===== src/rtl/control_unit_pkg.sv =====
// Shared opcode, mux-select and FSM-state definitions for the control unit
// and its decode table.
package control_unit_pkg;

  localparam logic [2:0] HLT  = 3'd0;
  localparam logic [2:0] STO  = 3'd1;
  localparam logic [2:0] LD   = 3'd2;
  localparam logic [2:0] LDI  = 3'd3;
  localparam logic [2:0] ADD  = 3'd4;
  localparam logic [2:0] ADDI = 3'd5;
  localparam logic [2:0] SUB  = 3'd6;
  localparam logic [2:0] SUBI = 3'd7;

  localparam logic [1:0] SEL_MEM = 2'd0;
  localparam logic [1:0] SEL_IMM = 2'd1;
  localparam logic [1:0] SEL_ALU = 2'd2;

  typedef logic [1:0] stateT;
  localparam stateT RUN       = 2'd0;
  localparam stateT HALT_REQ  = 2'd1;
  localparam stateT HALT_WAIT = 2'd2;
  localparam stateT HALTED    = 2'd3;

  // One decoded instruction; upd* flags say which held selects get rewritten.
  typedef struct packed {
    logic       wrPC;
    logic       wrAcc;
    logic       wrRam;
    logic       rdRam;
    logic       updSelA;
    logic [1:0] selA;
    logic       updSelB;
    logic       selB;
    logic       updOp;
    logic       op;
    logic       isHalt;
    logic       isIllegal;
  } ctrlWordT;

endpackage


===== src/rtl/control_unit_instr_decode_lut.sv =====
// Purely combinational opcode-to-control lookup; any opcode with bits above
// the low three set is flagged illegal and drives nothing else.
module instr_decode_lut
  import control_unit_pkg::*;
#(
  parameter int OPCODE_W = 5
) (
  input  logic [OPCODE_W-1:0] opCode,
  output ctrlWordT            ctrl
);

  always_comb begin
    ctrl = '0;
    if (|opCode[OPCODE_W-1:3]) begin
      ctrl.isIllegal = 1'b1;
    end else begin
      case (opCode[2:0])
        HLT: ctrl.isHalt = 1'b1;
        STO: begin
          ctrl.wrPC  = 1'b1;
          ctrl.wrRam = 1'b1;
        end
        LD: begin
          ctrl.wrPC    = 1'b1;
          ctrl.rdRam   = 1'b1;
          ctrl.wrAcc   = 1'b1;
          ctrl.updSelA = 1'b1;
          ctrl.selA    = SEL_MEM;
        end
        LDI: begin
          ctrl.wrPC    = 1'b1;
          ctrl.wrAcc   = 1'b1;
          ctrl.updSelA = 1'b1;
          ctrl.selA    = SEL_IMM;
        end
        default: begin
          // ADD/ADDI/SUB/SUBI: bit0 picks immediate, bit1 clear means add.
          ctrl.wrPC    = 1'b1;
          ctrl.wrAcc   = 1'b1;
          ctrl.rdRam   = ~opCode[0];
          ctrl.updSelA = 1'b1;
          ctrl.selA    = SEL_ALU;
          ctrl.updSelB = 1'b1;
          ctrl.selB    = opCode[0];
          ctrl.updOp   = 1'b1;
          ctrl.op      = ~opCode[1];
        end
      endcase
    end
  end

endmodule


===== src/rtl/control_unit.sv =====
// Registered control unit: decodes accepted opcodes one cycle later and runs
// the halt / UART-report / resume state machine.
module control_unit
  import control_unit_pkg::*;
#(
  parameter int OPCODE_W     = 5,
  parameter bit UART_ON_HALT = 1'b1
) (
  input  logic                clk,
  input  logic                reset,
  input  logic                i_valid,
  input  logic [OPCODE_W-1:0] OpCode,
  input  logic                tx_done,
  input  logic                resume,
  output logic                WrPC,
  output logic                WrAcc,
  output logic                WrRam,
  output logic                RdRam,
  output logic [1:0]          SelA,
  output logic                SelB,
  output logic                Op,
  output logic                wr_uart,
  output logic                halted,
  output logic                illegal
);

  if (OPCODE_W < 4) begin : gBadWidth
    $error("control_unit: OPCODE_W must be at least 4");
  end

  stateT    stateReg;
  stateT    stateNext;
  ctrlWordT dec;
  logic     accept;

  instr_decode_lut #(.OPCODE_W(OPCODE_W)) uDecode (
    .opCode (OpCode),
    .ctrl   (dec)
  );

  assign accept = i_valid && (stateReg == RUN);

  always_comb begin
    stateNext = stateReg;
    case (stateReg)
      RUN:       if (accept && dec.isHalt) stateNext = UART_ON_HALT ? HALT_REQ : HALTED;
      HALT_REQ:  stateNext = HALT_WAIT;
      HALT_WAIT: if (tx_done) stateNext = HALTED;
      HALTED:    if (resume) stateNext = RUN;
      default:   stateNext = RUN;
    endcase
  end

  // wr_uart and halted are derived from the next state so they line up with
  // the state register rather than lagging it by a cycle.
  always_ff @(posedge clk) begin
    if (reset) begin
      stateReg <= RUN;
      WrPC     <= 1'b0;
      WrAcc    <= 1'b0;
      WrRam    <= 1'b0;
      RdRam    <= 1'b0;
      SelA     <= SEL_MEM;
      SelB     <= 1'b0;
      Op       <= 1'b0;
      wr_uart  <= 1'b0;
      halted   <= 1'b0;
      illegal  <= 1'b0;
    end else begin
      stateReg <= stateNext;
      WrPC     <= accept && dec.wrPC;
      WrAcc    <= accept && dec.wrAcc;
      WrRam    <= accept && dec.wrRam;
      RdRam    <= accept && dec.rdRam;
      if (accept && dec.updSelA) SelA <= dec.selA;
      if (accept && dec.updSelB) SelB <= dec.selB;
      if (accept && dec.updOp)   Op   <= dec.op;
      wr_uart  <= (stateNext == HALT_REQ);
      halted   <= (stateNext != RUN);
      illegal  <= illegal || (accept && dec.isIllegal);
    end
  end

endmodule

===== config.mk =====
export PLATFORM = asap7
export DESIGN_NAME = control_unit
export DESIGN_NICKNAME = d
export VERILOG_FILES = /design/src/rtl/control_unit_pkg.sv /design/src/rtl/control_unit_instr_decode_lut.sv /design/src/rtl/control_unit.sv
export SDC_FILE = /design/constraint.sdc
export NUM_CORES = 1
export LEC_CHECK = 0
export CAP_MARGIN = 20
export CORE_AREA = 1 1 5.2 5.4
export CORNER = BC
export CTS_CLUSTER_DIAMETER = 8
export CTS_CLUSTER_SIZE = 20
export DETAILED_ROUTE_END_ITERATION = 8
export DIE_AREA = 0 0 6.2 6.4
export DONT_BUFFER_PORTS = 1
export PLACE_DENSITY = 0.77
export SLEW_MARGIN = 20
export SYNTH_ARGS = -nofsm -noshare
export SYNTH_HDL_FRONTEND = slang
export SYNTH_SLANG_ARGS = --single-unit

===== constraint.sdc =====
# times in ps, capacitances in fF
create_clock -name clk -period 140 [get_ports clk]
set_input_delay 28 -clock clk [delete_from_list [all_inputs] [get_ports clk]]
set_output_delay 28 -clock clk [all_outputs]
set_load 2 [all_outputs]

==> results of run 1 <==
==> stage by stage <==
step / std cells / area (um2)
6_report: 104 / 9.65
5_1_grt: 104 / 9.65
4_1_cts: 104 / 9.65
3_5_place_dp: 96 / 9.07
3_3_place_gp: 96 / 9.07
2_1_floorplan: 64 / 8.25
==> synthesized netlist by cell type, drive strengths merged <==
cell type,count
OR3,1
INV,17
AND4,2
OA21,2
AO21,4
OA211,1
AND5,1
AOI211,1
AND3,4
AND2,1
OR5,1
NOR2,6
NAND2,1
OAI22,1
OR4,2
BUF,2
OR2,1
NAND3,1
DFFHQN,13
AO32,1
AO33,1
==> where the power goes <==
part	switching [mW]	total, mW	internal [mW]
combinational	0.0113	0.0218	0.0105
clock	0.0443	0.0823	0.0380
sequential	0.00170	0.146	0.144
total	0.0573	0.250	0.193
==> area by class of cell <==
class,instances,area share (%)
Tap cell,32,9.67
Clock buffer,4,3.02
Multi-Input combinational cell,32,35.5
Timing Repair Buffer,6,4.83
Inverter,17,7.70
Sequential cell,13,39.3
==> registers in the layout (all words and copies together) (netlist names) <==
signal,cells
RdRam,1
SelA,2
WrAcc,1
halted,1
wr_uart,1
Op,1
SelB,1
WrRam,1
illegal,1
stateReg,2
WrPC,1
==> final timing paths <==
path / from / endpoint / slack [ps] / depth (start not counted)
worst max register to register: stateReg[0] / WrAcc / 7 / 4
worst max-delay path: stateReg[0] / WrAcc / 7 / 4
worst min-delay path: reset / SelB / 2 / 2
worst min register to register: Op / Op / 40 / 1
==> cell families after synthesis <==
group	synth area share, %
DFF	45.9
and+or+nand+nor	26.3
buffers and inverters	12.5
AOI/OAI and AO/OA	15.2
==> timing repair <==
| item | in CTS | in global routing |
|---|---|---|
| hold buffers | 4 | 0 |
| resized for setup | 0 | 0 |
| endpoints found under the hold margin | 5 | 0 |
==> metal layers <==
| layer | part of all wire, % | vias up |
|---|---|---|
| M3 | 41 | 37 |
| M4 | 16 | 13 |
| M7 | 0 | - |
| M6 | 0 | 0 |
| M5 | 8.7 | 0 |
| M2 | 33 | 275 |
| M1 | - | 227 |
==> critical path, stage by stage, from the launching register on <==
cell	delay, ps
DFFHQNx1	47
AND3x4	25
AND3x2	25
OA21x2	17
BUFx2	12
==> flow_metrics.tcl, run 1 <==
set metrics [dict create \
    status "complete, no violations" \
    rows 16 \
    gp_congestion 0.499 \
    fin_setup_tns_ps 0 \
    finalWorstSetupSlack_ps 6.90 \
    critical_path_class "register to register" \
    ys_seq_area_share_pct 45.9 \
    max-clock-path-buffers 2 \
    wl_m4_um 22 \
    ant_nets 0 \
    clock_sinks 13 \
    max_slew_margin_pct 90.8 \
    dr.first_iter.drc_count 6 \
    detail_route.vias_per_cell 5.31 \
    holdWs_ps 1.91 \
    die_h_um 6.40 \
    start_util_pct 45.9 \
    grt_start_max_net_pins 8 \
    arrival_ps 156 \
    dr_wl_m3_um 57 \
    power_leakage_nw 5.35 \
    die-area_um2 39.7 \
    slew_viol_final 0 \
    synth_top_area_share_pct 45.9 \
    layout_commonest_cell "INVx1" \
    mostFrequentLayoutCells "INVx1 (17), DFFHQNx1 (13), BUFx2 (8)" \
    gr-max-usage-layer "M3" \
    finalSetupViolations 0 \
    syn_to_final_growth_pct 17.0 \
    portBuffers 0 \
    cts_setup_buffers 0 \
    dp_hpwl_um 107 \
    cap_viol_max_count 0 \
    skew_ps 1.93 \
    hold_violations 0 \
    end_kind "register" \
    grt_use_total_pct 4.77 \
    max_clock_freq_ghz 7.51 \
    synth-seq-cells 13 \
    power.total_mw 0.250 \
    utilization_pct 53.7 \
    grt_pass1_wl_um 231 \
    hold_path_class "primary input to register" \
    syn_nets 74 \
    multi_input_area_um2 3.43 \
    avgSynthCellArea_um2 0.129 \
    core_area_um2 18.0 \
    grt_util_m4_pct 3.75 \
    dp_slack_ps 9.34 \
    drc 0 \
    cts_tree "built" \
    rsz0062_at_grt "no" \
    synth_area_um2 8.25 \
    clk_latency_ps 30 \
    n_antenna_cell 0 \
    wl_per_cell_um 1.33 \
    vias 552 \
    dr.pass1.iters 2 \
    die_w_um 6.20 \
    syn_inst 64 \
    netlist.top_cell.by_area "DFFHQNx1" \
    fillers 107 \
    numCtsBuffers 3 \
    use_m2_pct 8.47 \
    synth.area.top_cells "DFFHQNx1 (46%), INVx1 (9.0%), NOR2x1 (6.4%)" \
    post-route-period-util_pct 95.1 \
    worst_slew_pin_slew_ps 29.4 \
    irDropWorstVdd_uv 6070 \
    grt_pass1_vias 595 \
    min_period_ps 133 \
    pwr_density_cell_nw_per_um2 25900 \
    io_pins 21 \
    globalRouteOverflowTotal 0 \
    path_max_fanout 5 \
    clk_pin_slew_ps 17 \
    wl_m2_um 45 \
    drive_gt1_share_pct 26.4 \
    yosysWarnings 1 \
    nNetsFinal 83 \
    clockRootBuffer "BUFx2" \
    ys_types 24 \
    h-tree-depth 1 \
    drt-total-wl_um 138 \
    seq_area_um2 3.79 \
    grt_util_m3_pct 8.51 \
    required_ps 163 \
    critPathLaunchType "register" \
]
(Power assumes the default switching activity.)
==> inputs of run 2 (changes only) <==
Settings changed: CORE_AREA 1 1 5.2 5.4 to 1 1 5.4 5.6, DIE_AREA 0 0 6.2 6.4 to 0 0 6.4 6.6, MAX_ROUTING_LAYER from default to M5, SYNTH_HIERARCHICAL from default to 1, SYNTH_MINIMUM_KEEP_SIZE from default to 0.
==> flow_metrics.tcl, run 2 <==
set metrics [dict create \
    cts_setup_buffers 0 \
    ys_seq_area_share_pct 41.7 \
    max_clock_freq_ghz 7.82 \
    worst_slew_pin_slew_ps 62.2 \
    core_area_um2 18.9 \
    wl_per_cell_um 1.26 \
    cp.buffers_inverters 0 \
    dp_hpwl_um 113 \
    yosysWarnings 33 \
    rows 16 \
    hold_path_class "primary input to register" \
    design_area_um2 10.3 \
    rr_endpoint "halted" \
    globalRouteOverflowTotal 0 \
    grt_start_max_net_pins 15 \
    clk_latency_ps 31 \
    crit_slowest_cell "DFFHQNx1" \
    min_path_cells 2 \
    crit_family "simple AND/OR/NAND/NOR gates" \
    clk_pin_slew_ps 19 \
    synth_common_cells "INVx1 (20), DFFHQNx1 (13), AND3x1 (10)" \
    critical_path_class "register to register" \
    min_period_ps 128 \
    wl_m2_um 57 \
    max-clock-path-buffers 2 \
    dr.pass1.iters 2 \
    slew_viol_final 0 \
    pwr_density_cell_nw_per_um2 28800 \
    die-area_um2 42.2 \
    grt_use_total_pct 5.78 \
    largestRegisters "SelA: 2 flops, stateReg: 2 flops" \
    finalSetupViolations 0 \
    irDropWorstVdd_uv 9330 \
    power.total_mw 0.297 \
    synth_area_um2 9.10 \
    start_util_pct 48.1 \
    post-route-period-util_pct 91.4 \
    numCtsBuffers 3 \
    rsz0062_at_grt "no" \
    clockRootBuffer "BUFx2" \
    n_antenna_cell 0 \
    drc 0 \
    detail_route.vias_per_cell 5.26 \
    grt_pass1_wl_um 238 \
    mostFrequentLayoutCells "INVx1 (20), DFFHQNx1 (13), AND3x1 (10)" \
    ys_types 21 \
    arrival_ps 153 \
    hold_end "WrRam" \
    h-tree-depth 1 \
    die_w_um 6.40 \
    netlist.top_cell.by_area "DFFHQNx1" \
    synth_top_area_share_pct 41.7 \
    path_cells "AND3x2, AND2x2, AO32x1" \
    synth-seq-cells 13 \
    vias 594 \
    drt-total-wl_um 142 \
    gp_congestion 0.503 \
    power_leakage_nw 6.08 \
    cts_resized 0 \
    grt_pass1_vias 597 \
    skew_ps 2.66 \
    r2r_slack_ps 12 \
    path_max_fanout 11 \
    status "complete, no violations" \
    fin_setup_tns_ps 0 \
    syn_inst 78 \
    dr.first_iter.drc_count 20 \
    clock_sinks 13 \
    syn_nets 88 \
    portBuffers 0 \
    dr_wl_m3_um 56 \
    min_from "OpCode[0]" \
    critPathLaunchType "register" \
    synthFlopType "DFFHQNx1" \
    die_h_um 6.60 \
    ff2ff_path_depth 3 \
    synth_most_common_cell "INVx1" \
    avgSynthCellArea_um2 0.117 \
    syn_to_final_growth_pct 13.3 \
    wl_m4_um 12 \
    end_kind "register" \
    hold_violations 0 \
    async_flop_share_pct 0 \
    ant_nets 0 \
    cap_viol_max_count 0 \
    topRoutingLayerUsed "M5" \
    regToRegStartpoint "stateReg[0]" \
    cts_tree "built" \
    max_slew_margin_pct 80.6 \
    required_ps 165 \
    layout_commonest_cell "INVx1" \
    drive_gt1_share_pct 27.2 \
    dpl_cell_area_um2 9.71 \
    io_pins 21 \
    synth.area.top_cells "DFFHQNx1 (42%), AND3x1 (9.6%), INVx1 (9.6%)" \
    slowest_delay_ps 45 \
    nNetsFinal 92 \
]
==> run 2: cell types whose count changed in the layout (fill, tap and decap cells not counted), sizes merged, moves of 2 or more <==
cell,before,now
INV,17,21
OR4,2,0
NAND2,1,4
AND2,1,3
AND3,4,11
NOR2,6,3
OA211,1,4
==> run 2: cells by family (layout without fill, tap and decap cells) <==
kind of cell	Yosys count	after routing	synth area share, %
buffers and inverters	27	30	16.7
and+or+nand+nor	25	25	25.6
AOI/OAI and AO/OA	13	13	16.0
DFF	13	13	41.7
==> run 2: what timing repair did <==
item	CTS	global route
hold buffers	2	0
setup endpoints to repair	0	0
hold endpoints to repair	1	0
==> run 2: power by group <==
part	switching (mW)	leakage (nW)	internal [mW]
clock	0.0468	0.359	0.0768
combinational	0.0157	3.59	0.0125
sequential	0.00108	2.13	0.144
total	0.0636	6.08	0.233
==> run 2: routing by layer <==
layer | vias up | global-route usage, %
M7 | - | -
M6 | 0 | -
M5 | 0 | 3.24
M4 | 20 | 2.45
M3 | 37 | 7.72
M2 | 284 | 8.70
M1 | 253 | -
==> run 2: through the flow <==
step / std cells / setup WS, ps / utilization, % / hold slack [ps]
detailed placement: 107 / 9.24 / 51.4 / 33.1
floorplan: 78 / 1.07 / - / 32.3
CTS: 113 / 12.3 / 54.6 / 3.76
finish: 113 / 12.0 / 54.6 / 4.09
global route: 113 / 8.06 / 54.6 / 3.32
global placement: 107 / 8.53 / 51.4 / 33.3
==> run 2: worst register-to-register path, stage by stage (launching register included) <==
cell	delay [ps]
DFFHQNx1	45
AND3x2	37
AND2x2	21
AO32x1	18
==> run 2: worst max-delay path by stage <==
stage / start / to / slack, ps / cells past startpoint
4_1_cts: stateReg[0] / stateReg[0] / 12 / 3
6_report: stateReg[0] / halted / 12 / 3
5_1_grt: stateReg[0] / stateReg[0] / 8 / 3
3_5_place_dp: stateReg[0] / stateReg[0] / 9 / 3
3_3_place_gp: stateReg[0] / halted / 9 / 3
2_1_floorplan: stateReg[0] / Op / 1 / 4
==> run 2: final cells by class <==
class | count | area, um2
Clock buffer | 4 | 0.452
Inverter | 21 | 0.933
Tap cell | 32 | 0.933
Sequential cell | 13 | 3.79
Timing Repair Buffer | 5 | 0.408
Multi-Input combinational cell | 38 | 3.79
Fill cell | 106 | 8.59
==> inputs of run 3 (changes only) <==
Settings changed: CORE_AREA 1 1 5.4 5.6 to 1 1 5.2 5.4, DIE_AREA 0 0 6.4 6.6 to 0 0 6.2 6.4, HOLD_SLACK_MARGIN from default to 5.0, SYNTH_HIERARCHICAL 1 to default, SYNTH_MINIMUM_KEEP_SIZE 0 to default.
==> flow_metrics.tcl, run 3 (synthesis gave the netlist of run 1 again) <==
set metrics [dict create \
    status "complete, no violations" \
    min_from "OpCode[4]" \
    skew_ps 2.04 \
    post-route-period-util_pct 97.4 \
    utilization_pct 56.7 \
    wl_m4_um 22 \
    end_kind "register" \
    irDropWorstVdd_uv 6800 \
    drive_gt1_share_pct 32.9 \
    syn_to_final_growth_pct 23.3 \
    hold_path_class "primary input to register" \
    path_max_fanout 5 \
    portBuffers 0 \
    crit_family "simple AND/OR/NAND/NOR gates" \
    finalSetupViolations 0 \
    required_ps 164 \
    grt_pass1_vias 616 \
    hold_end "SelA[1]" \
    r2r_slack_ps 4 \
    seq_area_um2 3.79 \
    gp_congestion 0.557 \
    cts_tree "built" \
    crit_slowest_cell "DFFHQNx1" \
    die_h_um 6.40 \
    design_area_um2 10.2 \
    ant_nets 0 \
    critical_path_class "register to register" \
    die_w_um 6.20 \
    largestRegisters "SelA: 2 flops, stateReg: 2 flops" \
    detail_route.vias_per_cell 5.33 \
    drc 0 \
    rsz0062_at_grt "no" \
    max-clock-path-buffers 2 \
    fillers 108 \
    power_leakage_nw 5.79 \
    numCtsBuffers 3 \
    fin_setup_tns_ps 0 \
    critPathLaunchType "register" \
    grt_pass1_wl_um 241 \
    clk_latency_ps 31 \
    rr_endpoint "WrRam" \
    n_antenna_cell 0 \
    min_path_cells 2 \
    core_area_um2 18.0 \
    dr.first_iter.drc_count 9 \
    rows 16 \
    max_clock_freq_ghz 7.33 \
    ff2ff_path_depth 4 \
    arrival_ps 160 \
    start_util_pct 45.9 \
    clk_pin_slew_ps 18 \
    pwr_density_cell_nw_per_um2 25100 \
    worst_slew_pin_slew_ps 29.6 \
    dpl_cell_area_um2 9.07 \
    clock_sinks 13 \
    grt_start_max_net_pins 8 \
    dr.pass1.iters 2 \
    drt-total-wl_um 147 \
    dp_hpwl_um 107 \
    h-tree-depth 1 \
    dr_wl_m3_um 64 \
    vias 592 \
    clockRootBuffer "BUFx2" \
    mostFrequentLayoutCells "INVx1 (17), BUFx2 (14), DFFHQNx1 (13)" \
    regToRegStartpoint "stateReg[0]" \
    io_pins 21 \
    wl_per_cell_um 1.32 \
    die-area_um2 39.7 \
    min_period_ps 136 \
    slowest_delay_ps 48 \
    path_cells "AND3x4, AND3x2, AND3x1, BUFx2" \
    nNetsFinal 90 \
    multi_input_area_um2 3.43 \
    wl_m2_um 48 \
    layout_commonest_cell "INVx1" \
    globalRouteOverflowTotal 0 \
    cp.buffers_inverters 1 \
    max_slew_margin_pct 90.8 \
    slew_viol_final 0 \
    grt_use_total_pct 6.59 \
    cap_viol_max_count 0 \
    hold_violations 0 \
]
## run 3: cell count changes in the layout (fill, tap and decap cells not counted), sizes merged, moves of 2 or more
cell	before	now
OR4	0	2
BUF	9	17
NAND2	4	1
AND3	11	4
INV	21	17
AND2	3	1
NOR2	3	6
OA211	4	1
## run 3: timing repair
action / in CTS / in global routing
endpoints found under the setup margin: 0 / 1
endpoints found under the hold margin: 10 / 3
hold buffers: 7 / 3
resized for setup: 0 / 0
setup buffers: 0 / 1
## run 3: power breakdown
part	leakage (nW)	internal [mW]	switching [mW]	total, mW
clock	0.174	0.0380	0.0455	0.0835
sequential	2.13	0.144	0.00167	0.146
combinational	3.48	0.0131	0.0129	0.0260
## run 3: how the worst max path moves through the flow
stage / to / startpoint / cells past startpoint / slack [ps]
floorplan: stateReg[0] / stateReg[1] / 3 / 5
finish: WrRam / stateReg[0] / 4 / 4
CTS: WrRam / stateReg[0] / 4 / 4
global route: WrRam / stateReg[0] / 4 / 0.2
detailed placement: stateReg[0] / stateReg[0] / 3 / 9
global placement: stateReg[0] / stateReg[0] / 3 / 10
## run 3: cell type report
class,count,area share [%]
well taps,32,9.17
flip-flops and latches,13,37.2
multi-input cells,32,33.7
inverters,17,7.31
clock buffers,4,2.87
repair buffers,13,9.74
## run 3: per-layer routing
layer | global-route usage [%] | share of wire (%)
M7 | - | 0
M2 | 8.88 | 33
M3 | 9.15 | 44
M5 | 3.67 | 8.2
M6 | - | 0
M4 | 3.52 | 15
## run 3: per-stage QoR
stage	instances	setup WS (ps)	hold WS, ps	power, mW
2_1_floorplan	64	4.95	27.5	0.171
3_3_place_gp	96	10.3	23.9	0.170
3_5_place_dp	96	8.72	24.0	0.170
4_1_cts	107	3.98	5.24	0.254
5_1_grt	111	0.193	5.14	0.262
6_report	111	3.66	6.63	0.255
